--- config.mk ---
export PLATFORM = asap7
export DESIGN_NAME = hazard_ctrl
export DESIGN_NICKNAME = d
export VERILOG_FILES = /design/src/rtl/pipe_pkg.sv /design/src/rtl/fwd_sel.sv /design/src/rtl/hazard_ctrl.sv
export SDC_FILE = /design/constraint.sdc
export NUM_CORES = 1
export LEC_CHECK = 0
export ABC_AREA = 1
export BUFFER_PORTS_ARGS = -buffer_cell BUFx2_ASAP7_75t_R
export CAP_MARGIN = 20
export CORE_ASPECT_RATIO = 0.5
export CORE_UTILIZATION = 40
export CORNER = TC
export CTS_BUF_LIST = BUFx8_ASAP7_75t_R
export DETAILED_ROUTE_END_ITERATION = 7
export HOLD_SLACK_MARGIN = 2.0
export PLACE_DENSITY_LB_ADDON = 0.3
export SLEW_MARGIN = 40
export SYNTH_ARGS = -nofsm -noshare
export SYNTH_HDL_FRONTEND = slang
export SYNTH_SLANG_ARGS = --single-unit
--- constraint.sdc ---
# times in ps, capacitances in fF
create_clock -name clk -period 330 [get_ports clk]
set_input_delay 16.5 -clock clk [delete_from_list [all_inputs] [get_ports clk]]
set_output_delay 16.5 -clock clk [all_outputs]
set_load 5 [all_outputs]
--- src/rtl/pipe_pkg.sv ---
// Shared types for the five-stage dual-write-port pipeline control.
// Latency: n/a (types and constants only).
// Backpressure: n/a.
package pipe_pkg;

  localparam int REG_AW = 3;

  // E-stage operand source select
  typedef enum logic [2:0] {
    FWD_RF   = 3'b000,  // register file read
    FWD_ALUM = 3'b001,  // port-A result in M
    FWD_RD1M = 3'b010,  // port-B write data in M
    FWD_RESW = 3'b011,  // port-A result in W
    FWD_RD1W = 3'b100   // port-B write data in W
  } fwd_sel_t;

  typedef enum logic {
    RUN     = 1'b0,
    MEMWAIT = 1'b1
  } ctrl_state_t;

endpackage

--- src/rtl/fwd_sel.sv ---
// Operand forward select for one E-stage source; the youngest matching writer wins.
// Latency: combinational, zero cycles.
// Backpressure: none.
// Ports: ra (E source address); wa3m/rwam, wa4m/rwbm (M port-A/B writes);
//        wa3w/rwaw, wa4w/rwbw (W port-A/B writes); sel (3-bit fwd_sel_t code).
module fwd_sel
  import pipe_pkg::*;
(
  input  logic [REG_AW-1:0] ra,
  input  logic [REG_AW-1:0] wa3m,
  input  logic              rwam,
  input  logic [REG_AW-1:0] wa4m,
  input  logic              rwbm,
  input  logic [REG_AW-1:0] wa3w,
  input  logic              rwaw,
  input  logic [REG_AW-1:0] wa4w,
  input  logic              rwbw,
  output logic [2:0]        sel
);

  fwd_sel_t sel_e;

  // M beats W; within a stage port A beats port B. No hard-zero register.
  always_comb begin
    sel_e = FWD_RF;
    if (rwam && (wa3m == ra))      sel_e = FWD_ALUM;
    else if (rwbm && (wa4m == ra)) sel_e = FWD_RD1M;
    else if (rwaw && (wa3w == ra)) sel_e = FWD_RESW;
    else if (rwbw && (wa4w == ra)) sel_e = FWD_RD1W;
  end

  assign sel = sel_e;

endmodule

--- src/rtl/hazard_ctrl.sv ---
// Pipeline hold/bubble/forward control plus memory-wait tracking (FSM, timeout, stall counter).
// Latency: stall/flush/forward outputs combinational (zero cycles); MemTimeout and StallCycles registered.
// Backpressure: a memory access without ack holds F/D/E/M and bubbles W until ack or abandon.
// Ports: clk, reset (sync, active-high); D/E/M/W register addresses and write flags;
//        BranchTakenE, MemReqM, MemAckM; StallF..StallM, FlushD/E/W, ForwardAE/BE,
//        MemTimeout (sticky), StallCycles (cycles with StallF=1, wraps).
module hazard_ctrl
  import pipe_pkg::*;
#(
  parameter int MEM_TIMEOUT = 15,
  parameter int CNT_W       = 16
) (
  input  logic              clk,
  input  logic              reset,
  input  logic [REG_AW-1:0] RA1D,
  input  logic [REG_AW-1:0] RA2D,
  input  logic [REG_AW-1:0] RA1E,
  input  logic [REG_AW-1:0] RA2E,
  input  logic [REG_AW-1:0] WA3E,
  input  logic              RegWriteAE,
  input  logic              MemtoRegE,
  input  logic [REG_AW-1:0] WA3M,
  input  logic [REG_AW-1:0] WA4M,
  input  logic              RegWriteAM,
  input  logic              RegWriteBM,
  input  logic [REG_AW-1:0] WA3W,
  input  logic [REG_AW-1:0] WA4W,
  input  logic              RegWriteAW,
  input  logic              RegWriteBW,
  input  logic              BranchTakenE,
  input  logic              MemReqM,
  input  logic              MemAckM,
  output logic              StallF,
  output logic              StallD,
  output logic              StallE,
  output logic              StallM,
  output logic              FlushD,
  output logic              FlushE,
  output logic              FlushW,
  output logic [2:0]        ForwardAE,
  output logic [2:0]        ForwardBE,
  output logic              MemTimeout,
  output logic [CNT_W-1:0]  StallCycles
);

  fwd_sel u_fwd_a (
    .ra(RA1E), .wa3m(WA3M), .rwam(RegWriteAM), .wa4m(WA4M), .rwbm(RegWriteBM),
    .wa3w(WA3W), .rwaw(RegWriteAW), .wa4w(WA4W), .rwbw(RegWriteBW), .sel(ForwardAE)
  );

  fwd_sel u_fwd_b (
    .ra(RA2E), .wa3m(WA3M), .rwam(RegWriteAM), .wa4m(WA4M), .rwbm(RegWriteBM),
    .wa3w(WA3W), .rwaw(RegWriteAW), .wa4w(WA4W), .rwbw(RegWriteBW), .sel(ForwardBE)
  );

  logic lduse;
  logic memstall;

  assign lduse    = MemtoRegE && RegWriteAE && ((WA3E == RA1D) || (WA3E == RA2D));
  assign memstall = MemReqM && !MemAckM;

  // Priority reset > memstall > branch > lduse. A memstall freezes E/D, so a
  // pending branch or load-use is simply re-evaluated once the ack arrives.
  always_comb begin
    StallF = 1'b0;
    StallD = 1'b0;
    StallE = 1'b0;
    StallM = 1'b0;
    FlushD = 1'b0;
    FlushE = 1'b0;
    FlushW = 1'b0;
    if (!reset) begin
      if (memstall) begin
        StallF = 1'b1;
        StallD = 1'b1;
        StallE = 1'b1;
        StallM = 1'b1;
        FlushW = 1'b1;  // W must not repeat the held M instruction's write
      end else if (BranchTakenE) begin
        FlushD = 1'b1;
        FlushE = 1'b1;
      end else if (lduse) begin
        StallF = 1'b1;
        StallD = 1'b1;
        FlushE = 1'b1;
      end
    end
  end

  ctrl_state_t state;
  ctrl_state_t state_nxt;
  logic [3:0]  wait_cnt;
  logic [3:0]  wait_cnt_inc;
  logic        timeout_q;
  logic [CNT_W-1:0] stall_cnt;

  always_comb begin
    state_nxt = state;
    case (state)
      RUN:     if (memstall) state_nxt = MEMWAIT;
      MEMWAIT: if (MemAckM || !MemReqM) state_nxt = RUN;
      default: state_nxt = RUN;
    endcase
  end

  assign wait_cnt_inc = (wait_cnt == 4'hF) ? wait_cnt : wait_cnt + 4'd1;

  // wait_cnt holds the number of wait cycles already spent on the current
  // access, so the timeout is visible from wait cycle MEM_TIMEOUT+1 onward.
  always_ff @(posedge clk) begin
    if (reset) begin
      state     <= RUN;
      wait_cnt  <= 4'd0;
      timeout_q <= 1'b0;
      stall_cnt <= '0;
    end else begin
      state <= state_nxt;
      if (state_nxt == RUN) wait_cnt <= 4'd0;
      else                  wait_cnt <= wait_cnt_inc;
      if (memstall && (32'(wait_cnt_inc) == MEM_TIMEOUT)) timeout_q <= 1'b1;
      if (StallF) stall_cnt <= stall_cnt + CNT_W'(1);
    end
  end

  assign MemTimeout  = timeout_q;
  assign StallCycles = stall_cnt;

endmodule

-- After elaboration in Yosys (flattened, before gate mapping)
Cells that the tools add are included.
Widths: inputs -> output; s select.
- add/sub/neg operators: 2
- equal/unequal tests: 12
- multiplexer cells: 23
- bitwise logic cells: 2
- reduce and logical (&&, ||, !) cells: 17
- operator list (kind ; count):
    $eq 3x3->1 ; 10
    $mux 3 ; 8
    $add 16x1->16 const B ; 1
    $mux 1 ; 13
    $logic_and 1x1->1 ; 12
    $eq 4x4->1 const B ; 2
    $add 4x1->4 const B ; 1
    $mux 4 ; 1
    $logic_not 1->1 ; 2
    $logic_or 1x1->1 ; 2
    $not 1->1 ; 2
    $pmux 1 s2 ; 1
    $reduce_or 2->1 ; 1
- bits in registers: 22

-- Logic depth before layout (Yosys ltp)
Gate-level depths: netlist of the first run.
- word-level depth: 7
- gate-level depth with buffers: 8
- gate-level depth less buffers: 8

-- Modules after synthesis
Synthesis of the first run repeated with hierarchy kept, for this count alone.
- cell total of the unflattened synthesis: 255
- area total of the unflattened synthesis: 31.726 um2
- by module, submodules not included (module ; times used ; cells each ; area each (um2)):
    hazard_ctrl ; 1 ; 187 ; 23.241
    fwd_sel ; 2 ; 34 ; 4.243

-- Least setup slack after synthesis of the first run
Ideal clock, no wire load.
- path kind: flip-flop to flip-flop
- from: register stall_cnt[0] (netlist: StallCycles[0])
- to: register stall_cnt[14] (netlist: StallCycles[14])
- setup time: 20.4 ps
- data arrival time: 238.8 ps
- required time: 309.6 ps
- slack: 70.8 ps
- stages on the path, launching flop included: 9
- buffers on the path: 0
- cells stage by stage: DFFHQNx1 > NOR2x2 > NAND2x2 > NOR2x2 > NAND3x1 > NOR2x1 > INVx1 > OAI21x1 > NOR2x2
- word-level cells in the longest chain between the ends: 1
- ends and longest elaborated chain (what ; line ; text):
    from (decl) ; hazard_ctrl.sv:95 ; logic [CNT_W-1:0] stall_cnt;
    from (signal assigned) ; hazard_ctrl.sv:121 ; if (StallF) stall_cnt <= stall_cnt + CNT_W'(1);
    $add 16x1->16 ; hazard_ctrl.sv:121 ;
No other way between the ends.
A chain may end at the register's enable or synchronous reset.

-- Worst setup path after layout of the first run
Ends and elaborated chain as after synthesis.

==> impl_metrics.json, run 1 <==
{
  "status": "finished, final reports clean",
  "clockBufferDepth": 2,
  "wl_m2_um": 205,
  "ys_types": 26,
  "synth_seq_cells": 21,
  "hp-class": "input pin to register",
  "avgSynthCellArea_sq_um": 0.1180,
  "synth_area_sq_um": 28.68,
  "path_cells": "NOR2x2 -> NAND2x2 -> NOR2x2 -> NAND3x1 -> NOR2x1 -> INVx1 -> OAI21x1 -> NOR2x2",
  "period_share_pct": 80.87,
  "die_w_um": 13.97,
  "setup_viol": 0,
  "final_nets": 350,
  "power_density_nw_per_um2": 6016,
  "dp_hpwl_um": 447,
  "arrival_ps": 303,
  "leakagePower_uw": 0.02918,
  "critPathKind": "register to register",
  "cts_setup_buffers": 0,
  "worst_slew_pin_slew_ps": 97.08,
  "m3_length_um": 227,
  "drtAntennaViolNets": 0,
  "clkTransAtPathRegs_ps": 17,
  "grt_max_degree": 16,
  "portBuffers": 67,
  "rsz0062_at_grt": "no",
  "avgRoutedWirePerCell_um": 1.450,
  "drive_gt1_share_pct": 42.44,
  "cts_tree": "built",
  "area_growth_pct": 21.91,
  "vias_per_cell": 5.725,
  "cap_viol_max_count": 0,
  "cts-root-buf": "BUFx8",
  "vdd_drop_max_mv": 2.970,
  "min_period_ps": 266.9,
  "max_freq_mhz": 3747,
  "grt_util_all_layers_pct": 5.920,
  "cts_htree_levels": 1,
  "synth_nets": 281,
  "synth_warnings": 1,
  "path_common_cell": "NOR2x2",
  "coreArea_sq_um": 67.67,
  "wirelength_um": 512,
  "startpoint_type": "register",
  "required_ps": 366,
  "hold_ws_ps": 9.014,
  "drc_errors": 0,
  "place_congestion": 0.5036,
  "drtIter0Drc": 20,
  "grt_pass1_vias": 2112,
  "vias": 2021,
  "initial_utilization_pct": 42.38,
  "fp.dieH_um": 7.987,
  "cpMaxStageDelayCell": "DFFHQNx1",
  "critPathMaxFanout": 5,
  "clkLatencyLatePin_ps": 45,
  "worst_setup_path_end_kind": "register",
  "numCtsBuffers": 3,
  "yosysSeqAreaShare_pct": 21.35,
  "synthesis.instances": 243,
  "clock_skew_ps": 2.412,
  "rows": 21,
  "hold_viol_final": 0,
  "post_cts_resized": 0,
  "fillers": 352,
  "crit_path_max_incr_delay_ps": 73,
  "cts.sinks": 21,
  "finalSetupTns_ps": 0,
  "overflow": 0,
  "finalMaxSlewViolations": 0,
  "slew_headroom_pct": 69.66,
  "pre_cts_slack_ps": 57.27,
  "antenna_cells": 0,
  "ctsHoldBuffers": 1,
  "dr.pass1.iters": 3,
  "num_io_pins": 68,
  "dieArea_sq_um": 111.6,
  "grt_first_pass_wirelength_um": 890,
  "wl_m4_um": 45,
  "worst_slack_ps": 63.12
}
-- synth_stat cells, drive strengths merged --
cell type   n  area (sq um)
XOR2       25         4.010
AO32        1        0.1166
DFFHQN     21         6.124
INV        45         2.027
AO21        6        0.5249
OR2         1       0.08748
NOR3        6        0.9623
OA211       2        0.2333
NOR2       39         3.703
BUF         7        0.8602
NAND3       5        0.8019
OR4         4        0.4082
OR3         2        0.1750
AOI21      11         1.283
OAI21      20         2.333
AND3        3        0.2624
NAND2      26         2.333
OA21        3        0.3062
AND2        6        0.5249
XNOR2      10         1.604
-- cell type report --
type / instances / area [sq um] / area share (%)
Clock buffer: 3 / 0.5249 / 1.501
Clock inverter: 1 / 0.05832 / 0.1668
Inverter: 45 / 2.027 / 5.797
Multi-Input combinational cell: 170 / 19.67 / 56.26
Sequential cell: 21 / 6.124 / 17.51
Tap cell: 42 / 1.225 / 3.503
Timing Repair Buffer: 71 / 5.336 / 15.26
-- worst paths after layout --
path,slack [ps],cells after the start,start,end
min reg2reg,64,2,MemTimeout,MemTimeout
max reg2reg,63,8,StallCycles[0],StallCycles[14]
max,63,8,StallCycles[0],StallCycles[14]
min,9,3,reset,StallCycles[1]
-- layer usage --
layer  part of all wire [%]  global-route usage [%]  vias to the layer above
M1                        -                       -                      883
M5                      6.6                   2.656                        0
M7                        0                       0                        -
M3                       44                   11.46                       85
M4                      8.8                   2.602                       40
M6                        0                       0                        0
M2                       40                   12.30                     1013
-- state kept, by name, summed over array words and instances, names as in the netlist --
name	cells
MemTimeout	1
StallCycles	16
wait_cnt	4
-- power breakdown --
group / total, uW / switching (uW) / internal, uW
combinational: 73.0 / 38.7 / 34.3
sequential: 80.6 / 2.42 / 78.1
clock: 56.8 / 25.0 / 31.8
-- metrics by stage --
| step | area (sq um) | util (%) | total power (uW) | instances |
|---|---|---|---|---|
| after global placement | 34.31 | 50.70 | 156.0 | 348 |
| after floorplan | 28.68 | - | 138.1 | 243 |
| after detailed placement | 34.31 | 50.70 | 156.6 | 348 |
| after CTS | 34.96 | 51.67 | 212.4 | 353 |
| after global routing | 34.96 | 51.67 | 216.8 | 353 |
| final | 34.96 | 51.67 | 210.3 | 353 |
-- critical path, delay by kind of cell (launching register included) --
family	cells	cell delay, ps
AO/OA/AOI/OAI	1	14
buffers and inverters	1	17
flip-flops	1	73
AND/OR/NAND/NOR	6	151
-- logic make-up (layout without fill, tap and decap cells) --
family | after synthesis | after routing | share of synthesized area (%)
XOR/XNOR | 35 | 35 | 19.57
AND/OR/NAND/NOR | 92 | 92 | 32.28
AO/OA/AOI/OAI | 43 | 43 | 16.73
flip-flops | 21 | 21 | 21.35
buffers and inverters | 52 | 120 | 10.07
-- layout by cell type, fill, tap and decap left out, types with 2 or more instances in the layout --
cell and instances:
NOR2x2 5, NAND3x1 5, AND2x2 6, NOR3x1 6, XOR2x2 25, BUFx2 68
OA21x2 3, AO21x1 6, XNOR2x2 10, AOI21x1 11, NAND2x1 25, OAI21x1 20
AND3x1 3, OR4x1 4, INVx2 5, OA211x2 2, DFFHQNx1 21, BUFx6f 2
NOR2x1 34, OR3x1 2, BUFx8 3, INVx1 41
Power figures use the tool's default switching activity.
==> run 2, diff against run 1 <==
- clock period: 330 -> 279 ps (I/O delays scaled with it)
==> impl_metrics.json, run 2 (synthesis results as in run 1) <==
{
  "final_nets": 352,
  "wirelength_um": 518,
  "busiest_layer": "M2",
  "fin_util_pct": 51.76,
  "dieArea_sq_um": 111.6,
  "worst_setup_path_end_kind": "register",
  "dp_hpwl_um": 448.4,
  "pre_cts_slack_ps": 15.56,
  "drtIter0Drc": 32,
  "critPathMaxFanout": 5,
  "place_congestion": 0.5055,
  "grt_max_degree": 19,
  "cts.sinks": 21,
  "coreArea_sq_um": 67.67,
  "antenna_cells": 0,
  "grt_pass1_vias": 2176,
  "arrival_ps": 292,
  "final_common_cell": "BUFx2",
  "area_growth_pct": 22.11,
  "status": "finished, final reports clean",
  "largest_reg_flops": 16,
  "worst_slew_pin_slew_ps": 69.42,
  "worst_slack_ps": 20.90,
  "grt_util_all_layers_pct": 5.941,
  "slew_headroom_pct": 78.31,
  "die_w_um": 13.97,
  "layout_common_cells": "BUFx2, INVx1, NOR2x1, XOR2x2, NAND2x1",
  "clkTransAtPathRegs_ps": 16,
  "dr.pass1.iters": 2,
  "hp-class": "input pin to register",
  "power_density_nw_per_um2": 7106,
  "portBuffers": 67,
  "vdd_drop_max_mv": 3.028,
  "clkLatencyLatePin_ps": 45,
  "min_period_ps": 258.1,
  "hold_viol_final": 0,
  "num_io_pins": 68,
  "cts_htree_levels": 1,
  "dp_cells": 350,
  "drive_gt1_share_pct": 42.81,
  "grtUsagem4_pct": 2.959,
  "clock_skew_ps": 1.581,
  "rsz0062_at_grt": "no",
  "use_m3_pct": 11.52,
  "critPathKind": "register to register",
  "ctsHoldBuffers": 1,
  "grt_first_pass_wirelength_um": 896,
  "fp.dieH_um": 7.987,
  "initial_utilization_pct": 42.38,
  "finalSetupTns_ps": 0,
  "clockBufferDepth": 2,
  "postLayoutCellArea_sq_um": 35.02,
  "required_ps": 313,
  "cts-root-buf": "BUFx8",
  "drtAntennaViolNets": 0,
  "numCtsBuffers": 3,
  "setup_viol": 0,
  "cap_viol_max_count": 0,
  "overflow": 0,
  "rows": 21,
  "avgRoutedWirePerCell_um": 1.459,
  "max_freq_mhz": 3874,
  "vias": 2056,
  "cts_setup_buffers": 0,
  "startpoint_type": "register",
  "leakagePower_uw": 0.02924,
  "finalMaxSlewViolations": 0,
  "vias_per_cell": 5.792,
  "drc_errors": 0,
  "placed_cell_area_sq_um": 34.37,
  "period_share_pct": 92.51,
  "post_cts_resized": 0,
  "use_m2_pct": 12.00,
  "cts_tree": "built",
  "final_cells": 355
}
run 2: cell count changes in the layout (fill, tap and decap cells not counted):
cell    change
BUFx6f      -2
BUFx3       +4
run 2: power by group:
| part | total, uW | switching, uW | internal, uW |
|---|---|---|---|
| clock | 67.2 | 29.6 | 37.6 |
| combinational | 86.5 | 46.0 | 40.4 |
| sequential | 95.2 | 2.67 | 92.5 |
run 2: worst max-delay path, stage by stage, from the launching register on:
cell      delay, ps
DFFHQNx1         68
NOR2x2           24
NAND2x2          26
NOR2x2           27
NAND3x1          30
NOR2x1           27
NAND2x1          19
OAI21x1          12
NOR2x1           12
run 2: cell type report:
class	count	area [sq um]
tap	42	1.225
inverter	45	2.027
fill	362	32.64
timing repair buffer	73	5.395
multi-input combinational	170	19.67
clock buffer	3	0.5249
clock inverter	1	0.05832
sequential	21	6.124
run 2: path summary, 6_finish.rpt:
path | start | endpoint | slack (ps) | cells past startpoint
max | StallCycles[1] | StallCycles[15] | 21 | 8
min | reset | StallCycles[10] | 7 | 3
max reg2reg | StallCycles[1] | StallCycles[15] | 21 | 8
min reg2reg | MemTimeout | MemTimeout | 63 | 2
run 2: through the flow:
stage | power, uW | hold slack (ps)
floorplan | 163.4 | 32.67
global placement | 184.4 | 41.30
detailed placement | 185.2 | 41.70
CTS | 251.1 | 6.877
global route | 256.5 | 8.398
finish | 248.9 | 7.093
run 2: per-layer routing:
layer	vias to the layer above	share of wire, %	routed length [um]
M6	0	0	0
M4	41	9.1	47
M2	1019	38	199
M1	887	-	-
M3	109	45	234
M7	-	0	0
M5	0	6.9	36
==> run 3, diff against run 2 <==
--- a/config.mk
+++ b/config.mk
@@ -9,5 +9,5 @@
 export BUFFER_PORTS_ARGS = -buffer_cell BUFx2_ASAP7_75t_R
 export CAP_MARGIN = 20
-export CORE_ASPECT_RATIO = 0.5
+export CORE_ASPECT_RATIO = 0.7
 export CORE_UTILIZATION = 40
 export CORNER = TC
==> constraint.sdc (replaced) <==
# times in ps, capacitances in fF
create_clock -name clk -period 279 [get_ports clk]
set_input_delay 13.95 -clock clk [delete_from_list [all_inputs] [get_ports clk]]
set_output_delay 13.95 -clock clk [all_outputs]
set_load 1 [all_outputs]
==> impl_metrics.json, run 3 (synthesis results as in run 1) <==
{
  "status": "finished, final reports clean",
  "fp.dieH_um": 9.084,
  "cp-endpoint": "StallCycles[14]",
  "min_period_ps": 259.4,
  "required_ps": 313,
  "portBuffers": 67,
  "path_common_cell": "NOR2x2",
  "area_growth_pct": 23.08,
  "initial_utilization_pct": 42.30,
  "rrSetupSlack_ps": 20,
  "wirelength_um": 515,
  "power_density_nw_per_um2": 6756,
  "drc_errors": 0,
  "crit_path_max_incr_delay_ps": 67,
  "worstRegToRegCells": 8,
  "cts_htree_levels": 1,
  "cap_viol_max_count": 0,
  "hp-class": "input pin to register",
  "clkLatencyLatePin_ps": 45,
  "critPathMaxFanout": 5,
  "fin_util_pct": 52.06,
  "final_common_cell": "BUFx2",
  "dp_hpwl_um": 458.1,
  "cts-root-buf": "BUFx8",
  "critPathTopFamily": "simple AND/OR/NAND/NOR gates",
  "clkTransAtPathRegs_ps": 15,
  "drtIter0Drc": 9,
  "cts_tree": "built",
  "coreArea_sq_um": 67.80,
  "r2r_end": "StallCycles[14]",
  "overflow": 0,
  "final_nets": 352,
  "arrival_ps": 293,
  "layout_common_cells": "BUFx2, INVx1, NOR2x1, XOR2x2, NAND2x1",
  "cp_num_cells": 8,
  "clock_skew_ps": 1.642,
  "clockBufferDepth": 2,
  "grt_util_all_layers_pct": 6.080,
  "vdd_drop_max_mv": 2.829,
  "cp_num_buf_inv": 1,
  "dieArea_sq_um": 110.1,
  "hold_ws_ps": 8.073,
  "finalSetupTns_ps": 0,
  "avgRoutedWirePerCell_um": 1.419,
  "dr.pass1.iters": 3,
  "rsz0062_at_grt": "no",
  "drive_gt1_share_pct": 42.49,
  "vias": 2063,
  "worst_slew_pin_slew_ps": 65.66,
  "numCtsBuffers": 3,
  "wl_m4_um": 55,
  "cts_setup_buffers": 0,
  "leakagePower_uw": 0.02937,
  "m3_length_um": 201,
  "finalMaxSlewViolations": 0,
  "max_freq_mhz": 3855,
  "power.total_uw": 238.5,
  "die_w_um": 12.12,
  "rows": 25,
  "grt_max_degree": 17,
  "hold_viol_final": 0,
  "path_cells": "NOR2x2 -> NAND2x2 -> NOR2x2 -> NAND3x1 -> NOR2x1 -> INVx1 -> OAI21x1 -> NOR2x2",
  "largest_reg_flops": 16,
  "grt_pass1_vias": 2073,
  "worst_setup_path_end_kind": "register",
  "cpMaxStageDelayCell": "DFFHQNx1",
  "cts.sinks": 21,
  "setup_viol": 0,
  "vias_per_cell": 5.683,
  "wl_m2_um": 218,
  "crit_path_start": "StallCycles[1]",
  "grt_first_pass_wirelength_um": 874,
  "period_share_pct": 92.98,
  "num_io_pins": 68,
  "critPathKind": "register to register",
  "startpoint_type": "register",
  "antenna_cells": 0,
  "r2r_start": "StallCycles[1]",
  "place_congestion": 0.5346,
  "fillers": 386,
  "slew_headroom_pct": 79.48,
  "drtAntennaViolNets": 0
}
run 3: cell count changes in the layout (fill, tap and decap cells not counted):
cell and change:
INVx1 +1, BUFx6f +1, INVx2 -1, BUFx3 -1
run 3: how the worst min path moves through the flow:
stage	start	end	slack [ps]	cells after the start
detailed placement	reset	StallCycles[10]	42	2
global placement	reset	StallCycles[10]	41	2
global route	reset	StallCycles[10]	10	3
floorplan	reset	StallCycles[10]	33	2
finish	reset	StallCycles[10]	8	3
CTS	reset	StallCycles[10]	9	3
run 3: what timing repair did:
item                       4_1_cts  5_1_grt
gates resized for setup          0        0
hold buffers                     1        0
setup endpoints to repair        0        0
hold endpoints to repair         3        0
run 3: routing by layer:
layer  track usage, %  vias up  share of wire (%)
M1                  -      887                  -
M2              13.49     1037                 42
M3              10.52      102                 39
M4              3.201       37                 11
M5              2.579        0                7.8
M6                  0        0                  0
M7                  0        -                  0
run 3: per-stage QoR:
stage                     cells  instance area (sq um)  setup slack [ps]
after floorplan             243                  28.68             20.98
after global placement      358                  34.66             19.26
after detailed placement    358                  34.66             14.97
after CTS                   363                  35.30             19.59
after global routing        363                  35.30             7.850
final                       363                  35.30             19.59
run 3: power by group:
part | internal, uW | switching (uW) | total, uW
Combinational | 40.4 | 37.7 | 78.1
Sequential | 92.7 | 2.63 | 95.3
Clock | 37.3 | 27.7 | 65.1
Total | 170 | 68.0 | 238
run 3: final cells by class:
class | count | area, sq um | share of cell area (%)
repair buffers | 73 | 5.453 | 15.45
multi-input cells | 170 | 19.67 | 55.72
well taps | 50 | 1.458 | 4.131
clock inverters | 1 | 0.04374 | 0.1239
inverters | 45 | 2.027 | 5.741
flip-flops and latches | 21 | 6.124 | 17.35
clock buffers | 3 | 0.5249 | 1.487
run 3: worst reg2reg max path, stage delays in order, from the launching register on:
cell and delay, ps:
DFFHQNx1 67, NOR2x2 24, NAND2x2 27, NOR2x2 28, NAND3x1 31, NOR2x1 28, INVx1 17, OAI21x1 14
NOR2x2 13
